### config.mk
export PLATFORM = asap7
export DESIGN_NAME = fetch_buffer
export DESIGN_NICKNAME = d
export VERILOG_FILES = /design/src/rtl/fetch_buffer.sv
export SDC_FILE = /design/constraint.sdc
export NUM_CORES = 1
export LEC_CHECK = 0
export ABC_CLOCK_PERIOD_IN_PS = 410
export BUFFER_PORTS_ARGS = -buffer_cell BUFx2_ASAP7_75t_R
export CAP_MARGIN = 0
export CORE_MARGIN = 1
export CORE_UTILIZATION = 54
export CORNER = BC
export DETAILED_ROUTE_END_ITERATION = 10
export PLACE_DENSITY = 0.77
export SYNTH_ARGS = -nofsm -noshare
export SYNTH_HDL_FRONTEND = slang
export SYNTH_SLANG_ARGS = --single-unit
export TNS_END_PERCENT = 10
### constraint.sdc
# times in ps, capacitances in fF
create_clock -name clk -period 410 [get_ports clk]
set_clock_uncertainty 10 [all_clocks]
set_input_delay 20.5 -clock clk [delete_from_list [all_inputs] [get_ports clk]]
set_output_delay 20.5 -clock clk [all_outputs]
set_load 3 [all_outputs]
### src/rtl/fetch_buffer.sv
// Instruction fetch front end: issues one memory request at a time and buffers
// up to two {pc, instr} entries for decode, with flush/redirect handling.
module fetch_buffer (
    input  logic        clk,
    input  logic        rst,
    input  logic [31:0] pc_in,
    input  logic        flush,
    output logic [31:0] pc4,
    output logic        pc_en_n,
    output logic        imem_req_valid,
    output logic [31:0] imem_addr,
    input  logic        imem_req_ready,
    input  logic        imem_rsp_valid,
    input  logic [31:0] imem_rdata,
    output logic        id_valid,
    input  logic        id_ready,
    output logic [31:0] id_instr,
    output logic [31:0] id_pc,
    output logic [31:0] id_pc4
);

    localparam logic [1:0] IDLE = 2'd0;
    localparam logic [1:0] WAIT = 2'd1;
    localparam logic [1:0] DROP = 2'd2;

    logic [1:0]  state_q, state_d;
    logic [1:0]  count_q, count_d;
    logic        wr_ptr_q, wr_ptr_d;
    logic        rd_ptr_q, rd_ptr_d;
    logic [31:0] req_pc_q, req_pc_d;
    logic [31:0] pc_mem_q    [2];
    logic [31:0] instr_mem_q [2];

    logic        req_fire_s;
    logic        push_s;
    logic        pop_s;

    // Request is only offered when no request is outstanding and a slot is free.
    always_comb begin
        imem_req_valid = ~rst & ~flush & (state_q == IDLE) & (count_q != 2'd2);
        req_fire_s     = imem_req_valid & imem_req_ready;
        pc_en_n        = ~req_fire_s;
        imem_addr      = pc_in;
        pc4            = pc_in + 32'd4;
        push_s         = ~rst & ~flush & (state_q == WAIT) & imem_rsp_valid;
        id_valid       = (count_q != 2'd0);
        pop_s          = id_valid & id_ready & ~flush;
        id_pc          = pc_mem_q[rd_ptr_q];
        id_instr       = instr_mem_q[rd_ptr_q];
        id_pc4         = pc_mem_q[rd_ptr_q] + 32'd4;
    end

    // Outstanding-request FSM; DROP swallows the response of a flushed request.
    always_comb begin
        state_d  = state_q;
        req_pc_d = req_pc_q;
        case (state_q)
            IDLE: begin
                if (req_fire_s) begin
                    state_d  = WAIT;
                    req_pc_d = pc_in;
                end else begin
                    state_d = IDLE;
                end
            end
            WAIT: begin
                if (flush) begin
                    state_d = imem_rsp_valid ? IDLE : DROP;
                end else if (imem_rsp_valid) begin
                    state_d = IDLE;
                end else begin
                    state_d = WAIT;
                end
            end
            DROP: begin
                if (flush) begin
                    state_d = DROP;
                end else if (imem_rsp_valid) begin
                    state_d = IDLE;
                end else begin
                    state_d = DROP;
                end
            end
            default: begin
                state_d = IDLE;
            end
        endcase
    end

    // FIFO occupancy and pointers; flush empties the buffer outright.
    always_comb begin
        count_d  = count_q;
        wr_ptr_d = wr_ptr_q;
        rd_ptr_d = rd_ptr_q;
        if (flush) begin
            count_d  = 2'd0;
            wr_ptr_d = 1'b0;
            rd_ptr_d = 1'b0;
        end else begin
            if (push_s) begin
                wr_ptr_d = ~wr_ptr_q;
            end else begin
                wr_ptr_d = wr_ptr_q;
            end
            if (pop_s) begin
                rd_ptr_d = ~rd_ptr_q;
            end else begin
                rd_ptr_d = rd_ptr_q;
            end
            case ({push_s, pop_s})
                2'b10:   count_d = count_q + 2'd1;
                2'b01:   count_d = count_q - 2'd1;
                default: count_d = count_q;
            endcase
        end
    end

    // Control state registers.
    always_ff @(posedge clk) begin
        if (rst) begin
            state_q  <= IDLE;
            count_q  <= 2'd0;
            wr_ptr_q <= 1'b0;
            rd_ptr_q <= 1'b0;
            req_pc_q <= 32'h0000_0000;
        end else begin
            state_q  <= state_d;
            count_q  <= count_d;
            wr_ptr_q <= wr_ptr_d;
            rd_ptr_q <= rd_ptr_d;
            req_pc_q <= req_pc_d;
        end
    end

    // Entry storage; contents are qualified by count so they need no reset.
    always_ff @(posedge clk) begin
        if (push_s) begin
            pc_mem_q[wr_ptr_q]    <= req_pc_q;
            instr_mem_q[wr_ptr_q] <= imem_rdata;
        end
    end

endmodule

==> flow_summary_export.csv, run 1 <==
group,metric,value,unit
place,placed_cells_incl_taps,1215,
critical_path,worst-setup-path-type,"register to output port",
routing,detail_route.drc_violations,0,
power,power.clock.fraction,29.0,%
routing,post_route_ant_nets,0,
timing,final_setup_violations,0,
clock_network,cts-hold-fix-buffers,230,
timing,report.final.hold_viol_count,0,
synthesis,synth-seq-area-share,39.3,%
power,swShare,31.0,%
critical_path,cp.required,380,ps
routing,dr_wl_m3,1350,um
final_layout,num-fill-cells,1110,
final_layout,seqCellArea,48.7,um^2
grt,first_global_vias,9298,
clock_network,clock_tree.htree_level_count,4,
synthesis,synth_top_area_share,39.3,%
synthesis,synth-warning-count,1,
hold_path,class_of_the_tightest_hold_or_removal_check,"primary input to register",
critical_path,rr_worst_depth,8,
clock_network,post-cts-setup-buffer-count,0,
synthesis,synth_flop_cell,"DFFHQNx1",
final_layout,antenna_cells,0,
synthesis,syn-instance-count,958,
final_layout,layout-drive-gt1-share,55.4,%
place,finalWeightedCongestion,0.550,
timing,finalCriticalPeriod,365,ps
power,internal_power,1.41,mW
clock_network,cts_buffers,17,
routing,wl_m2,1130,um
clock_network,cts_resized,0,
floorplanning,core_region_area,225,um^2
critical_path,timing.critical_path.fanout_max,32,
critical_path,regToRegEndpoint,"instr_mem_q[0][28]$_DFFE_PP_",
clock_network,cts.sink_count,167,
critical_path,cp-start-kind,"register",
clock_network,worst_skew_pair.late_latency,65,ps
clock_network,cts_tree,"built",
synthesis,yosys-top-cells-count,"167 x DFFHQNx1, 99 x NAND2x1, 98 x AND2x2",
synthesis,synth.cell_area,124,um^2
place,quantity_of_i_o_buffers_inserted_on_ports,232,
synthesis,synth.avg_cell_area,0.129,um^2
clock_network,cts_root_buf,"BUFx4",
routing,route.vias.total,9912,
clock_network,cts.reportedPaths.clkPinSlew,14,ps
final_layout,synthToLayoutAreaGrowth,30.5,%
timing,grt_setup_unrepaired,"no",
timing,finalSetupTns,0,ps
synthesis,synth.net_count,1028,
floorplanning,die-height,17.2,um
power,p_sw,0.631,mW
final_layout,post_layout_net_count,1433,
power,comb_power_share,32.9,%
timing,fmax,2.74,GHz
floorplanning,io-pin-count,233,
routing,top_layer,"M5",
critical_path,crit-reg2reg-launch,"state_q[1]$_SDFF_PP0_",
clock_network,cts-root-to-sink-buffers,2,
floorplanning,floorplan.initialDensity,55.2,%
run_status,status,"completed",
synthesis,synth-seq-cells,167,
routing,via_per_inst,6.67,
synthesis,cell_type_with_the_largest_total_area_after_synthesis,"DFFHQNx1",
power,leakage_component_of_the_power,110,nW
place,detailedPlacementHpwl,1850,um
timing,period_share,89.0,%
final_layout,area_used_by_multi_input_combinational_logic,66.1,um^2
grt,first_pass_grt_wire_length,4550,um
power,pwr-share-seq,38.1,%
synthesis,async_reset_ff_share,0,%
routing,drt_pre_antenna_iters,4,
timing,transition_time_at_the_pin_with_the_least_slew_margin,227,ps
synthesis,synthTopCellsByArea,"DFFHQNx1 39%, AOI21x1 8.0%, NAND2x1 7.0%",
power,vdd_drop_max,4280,uV
critical_path,critical_path.endpoint,"id_pc4[30]",
floorplanning,die_w,17.2,um
floorplanning,core.rowCount,55,
routing,drt-wirelength-per-cell,1.92,um
synthesis,yosys.cell_count.top_type,"DFFHQNx1",
routing,drtIter0Drc,217,
synthesis,netlist-cell-type-count,31,
final_layout,instances_no_fill,1486,
timing,slew_headroom,29.1,%
timing,final_max_slew_viol_count,0,
routing,m4_wirelength,245,um
floorplanning,fp.dieArea,294,um^2
critical_path,crit_path_end_kind,"output port",
run,max_cap_viol_count,0,
routing,drt_wl_total,2860,um
critical_path,reg2reg_slack,108,ps
critical_path,critical_path_arrival,334,ps
grt,grt_util_all_layers,11.7,%
grt,grt_start_max_net_pins,80,
grt,grt_overflow_total,0,
power,power_per_cell_area,12600,nW/um^2
-- per-layer routing --
layer / track usage, % / up-vias
M3: 22.5 / 599
M1: - / 3953
M5: 3.91 / 0
M7: 0 / -
M4: 3.74 / 161
M2: 27.0 / 5199
M6: 0 / 0
-- critical path, cell delays in order, from the launching register on --
cell,delay (ps)
DFFHQNx2,45
BUFx3,33
AND2x2,25
AOI21x1,22
AND5x2,46
AND3x4,30
AND3x1,23
XNOR2x2,26
BUFx2,16
-- cells in the final DEF, fill, tap and decap left out, types with 4 or more instances in the layout --
master    synthesis  routed
OA21x2           51      51
OR2x2             7       7
NAND2x1          99      98
XOR2x1            5       5
AND4x2            4       4
DFFHQNx1        167     166
BUFx3             2      10
AO21x1           73      73
OA211x2          33      33
INVx1            52      51
NOR2x1           48      48
OAI21x1           6       6
BUFx10            0      16
AND3x1           55      55
AND4x1           11      11
XNOR2x2          22      22
OR3x1             8       8
INVx5             0       4
BUFx2            93     472
AND2x2           98      98
XOR2x2           23      23
AND5x2            4       4
AOI21x1          85      85
-- cell families after synthesis --
group	synth area share, %
xor+xnor	6.52
simple gates	25.1
buf+inv	7.53
compound gates	21.6
flops	39.3
-- per-stage QoR --
| step | utilization (%) | hold WS [ps] | cell area (um^2) | power, mW | setup WS (ps) |
|---|---|---|---|---|---|
| global route | 72.1 | 0.0954 | 162 | 2.09 | 31.3 |
| floorplan | - | 7.18 | 124 | 1.23 | 151 |
| CTS | 71.8 | 0.0714 | 161 | 2.04 | 44.6 |
| finish | 72.1 | 2.24 | 162 | 2.04 | 45.1 |
| detailed placement | 61.6 | 24.0 | 138 | 1.40 | 112 |
| global placement | 61.6 | 23.8 | 138 | 1.39 | 114 |
-- worst min path at each step --
stage	from	to	slack (ps)	cells after the start
floorplan	rst	state_q[0]$_SDFF_PP0_	7	1
global placement	rst	state_q[0]$_SDFF_PP0_	24	2
detailed placement	rst	state_q[0]$_SDFF_PP0_	24	2
CTS	pc_in[15]	req_pc_q[15]$_SDFFE_PP0P_	0.07	4
global route	pc_in[22]	req_pc_q[22]$_SDFFE_PP0P_	0.1	4
finish	pc_in[22]	req_pc_q[22]$_SDFFE_PP0P_	2	4
-- power by group through the flow --
| stage | sequential, mW | combinational, mW | clock [mW] |
|---|---|---|---|
| 6_report | 0.777 | 0.672 | 0.591 |
| 5_1_grt | 0.780 | 0.699 | 0.610 |
| 4_1_cts | 0.777 | 0.669 | 0.592 |
| 3_5_place_dp | 0.796 | 0.600 | 0 |
| 3_3_place_gp | 0.796 | 0.597 | 0 |
| 2_1_floorplan | 0.789 | 0.441 | 0 |
-- sequential cells by signal (all words and copies together) (netlist names), named ones only --
name / flops
pc_mem_q: 64
wr_ptr_q: 1
rd_ptr_q: 1
instr_mem_q: 64
req_pc_q: 32
state_q: 2
count_q: 2
-- final cells by class --
class                   instances  area share (%)
clock inverters                11            1.14
inverters                      52            1.41
clock buffers                  21            2.68
well taps                     110            1.98
repair buffers                482            21.8
multi-input cells             643            40.8
flip-flops and latches        167            30.1
Note: power is estimated with default switching activity, not from simulation.
==> run 2: changes to the inputs <==
- ABC_AREA: default -> 1
- PLACE_DENSITY: 0.77 -> 0.76
==> run 2 against run 1 <==
Net effect:
- sequential power fell by 11%
- maximum frequency down 4.7%
- wire length up 2.5%
- setup slack worse by 18 ps
- total power down 16%
- die area up 11%
- combinational power down 43%
- utilization down 2.4 points
- first-iteration DRC count rose by 16%
- clock-buffer cell count stayed put
==> flow_summary_export.csv, run 2 <==
group,metric,value,unit
routing,drt-wirelength-per-cell,1.71,um
routing,post_route_ant_nets,0,
synthesis,syn-instance-count,1175,
routing,dr_wl_m3,1330,um
critical_path,critPathBufInv,2,
floorplanning,core_region_area,255,um^2
critical_path,cp-start-kind,"register",
floorplanning,die-height,18.1,um
power,leakage_component_of_the_power,118,nW
timing,final_max_slew_viol_count,0,
power,power_per_cell_area,9600,nW/um^2
grt,grt_start_max_net_pins,69,
synthesis,netlist-cell-type-count,27,
clock_network,clock_tree.htree_level_count,4,
critical_path,critical_path.top_delay_family,"simple AND/OR/NAND/NOR gates",
final_layout,synthToLayoutAreaGrowth,27.4,%
synthesis,synthTopCellsByArea,"DFFHQNx1 35%, NAND2x1 12%, NOR2x1 8.1%",
power,vdd_drop_max,4720,uV
final_layout,final_common_cell,"BUFx2",
grt,grt_util_all_layers,11.0,%
floorplanning,fp.dieArea,327,um^2
synthesis,synth.avg_cell_area,0.119,um^2
critical_path,worst-setup-path-type,"register to output port",
hold_path,class_of_the_tightest_hold_or_removal_check,"primary input to register",
final_layout,instances_no_fill,1712,
timing,transition_time_at_the_pin_with_the_least_slew_margin,213,ps
routing,drt_wl_total,2930,um
routing,m4_wirelength,323,um
clock_network,cts_buffers,17,
critical_path,cp.required,380,ps
clock_network,cts.reportedPaths.clkPinSlew,13,ps
final_layout,antenna_cells,0,
timing,slew_headroom,33.5,%
synthesis,async_reset_ff_share,0,%
grt,grt_overflow_total,0,
synthesis,synth-seq-cells,167,
critical_path,critical_path.cell_chain,"BUFx3 > NAND2x1 > NAND2x2 > NAND2x1 > NOR2x1 > NAND2x1 > NOR2x2 > AND2x2 > NOR2x2 > BUFx2",
routing,drtIter0Drc,251,
timing,final_setup_violations,0,
final_layout,largest_registers,"instr_mem_q x64, pc_mem_q x64, req_pc_q x32",
synthesis,synth.net_count,1245,
clock_network,worst_skew_pair.late_latency,63,ps
timing,period_share,93.4,%
critical_path,critical-path-max-stage-delay,54,ps
floorplanning,die_w,18.1,um
run,max_cap_viol_count,0,
place,finalWeightedCongestion,0.542,
routing,detail_route.drc_violations,0,
routing,via_per_inst,6.31,
critical_path,crit_path_end_kind,"output port",
floorplanning,floorplan.initialDensity,54.7,%
final_layout,final_cell_mix,"469 x BUFx2, 190 x NAND2x1, 166 x DFFHQNx1",
routing,wl_m2,1170,um
final_layout,num-fill-cells,1307,
critical_path,timing.critical_path.fanout_max,45,
synthesis,synth-warning-count,1,
synthesis,cell_type_with_the_largest_total_area_after_synthesis,"DFFHQNx1",
final_layout,seqCellArea,48.7,um^2
timing,report.final.hold_viol_count,0,
routing,route.vias.total,10800,
critical_path,cp_common_cell,"NAND2x1",
clock_network,cts.sink_count,167,
timing,fmax,2.61,GHz
grt,first_pass_grt_wire_length,4780,um
timing,grt_setup_unrepaired,"no",
synthesis,synth.cell_area,140,um^2
synthesis,yosys.cell_count.top_type,"NAND2x1",
place,quantity_of_i_o_buffers_inserted_on_ports,232,
grt,first_global_vias,10400,
synthesis,synth_flop_cell,"DFFHQNx1",
floorplanning,io-pin-count,233,
clock_network,cts_tree,"built",
synthesis,synth_top_area_share,34.9,%
synthesis,synth-seq-area-share,34.9,%
timing,final.hold.worst_slack,3.73,ps
final_layout,layout-drive-gt1-share,44.2,%
run_status,status,"completed",
final_layout,area_used_by_multi_input_combinational_logic,77.8,um^2
place,placed_cells_incl_taps,1444,
critical_path,critical_path_arrival,352,ps
routing,drt_pre_antenna_iters,4,
final_layout,post_layout_net_count,1652,
place,detailedPlacementHpwl,2010,um
clock_network,cts-root-to-sink-buffers,2,
timing,finalCriticalPeriod,383,ps
clock_network,cts_root_buf,"BUFx4",
critical_path,cp_slowest_cell,"DFFHQNx3",
timing,finalSetupTns,0,ps
floorplanning,core.rowCount,59,
synthesis,yosys-top-cells-count,"191 x NAND2x1, 167 x DFFHQNx1, 130 x NOR2x1",
power,report.power.total,1.71,mW
[run 2: metal layers]
layer / part of all wire (%) / GRT usage (%)
M6: 0 / 0.0190
M2: 40 / 26.0
M3: 45 / 20.9
M5: 3.3 / 2.85
M7: 0.17 / 0.104
M4: 11 / 4.20
[run 2: kinds of logic (layout without fill, tap and decap cells)]
family / Yosys count / after routing / share of synthesized area [%]
AND/OR/NAND/NOR: 472 / 472 / 31.3
flip-flops: 167 / 167 / 34.9
AO/OA/AOI/OAI: 268 / 268 / 19.1
XOR/XNOR: 46 / 46 / 5.28
buffers and inverters: 222 / 641 / 9.45
[run 2: final cells by class]
class	count	area share [%]
clock buffer	21	2.76
clock inverter	10	1.10
inverter	130	3.25
multi-input combinational	786	43.7
sequential	167	27.4
tap	118	1.93
timing repair buffer	480	19.8
[run 2: where the power goes]
part / leakage [nW] / internal, mW / switching, mW
registers: 25.4 / 0.672 / 0.0215
logic: 87.3 / 0.189 / 0.198
clock network: 5.71 / 0.365 / 0.264
[run 2: path summary, 6_finish.rpt]
path                                  from                   endpoint  slack, ps  cells past startpoint
setup / recovery                  register                 id_pc4[19]         27                     10
hold / removal                    pc_in[9]   req_pc_q[9]$_SDFFE_PP0P_          4                      6
setup reg to reg   count_q[0]$_SDFFE_PP0P_  req_pc_q[18]$_SDFFE_PP0P_        125                      8
hold reg to reg   req_pc_q[5]$_SDFFE_PP0P_   req_pc_q[5]$_SDFFE_PP0P_         26                      1
[run 2: repair_timing]
item                                   4_1_cts  5_1_grt
endpoints found under the hold margin      103        0
gates resized for setup                      0        0
setup buffers                                0        0
hold buffers                               237        0
[run 2: worst register-to-register path, delay by kind of cell, from the launching register on]
family	cells	stage delay [ps]
buffers and inverters	4	107
AOI/OAI and AO/OA	2	49
and+or+nand+nor	2	65
DFF	1	45
[run 2: stage by stage]
stage | utilization (%) | worst slack, ps | instance area, um^2
2_1_floorplan | - | 170 | 140
3_3_place_gp | 60.2 | 102 | 154
3_5_place_dp | 60.2 | 97.9 | 154
4_1_cts | 69.7 | 29.5 | 178
5_1_grt | 69.7 | 14.5 | 178
6_report | 69.7 | 27.2 | 178
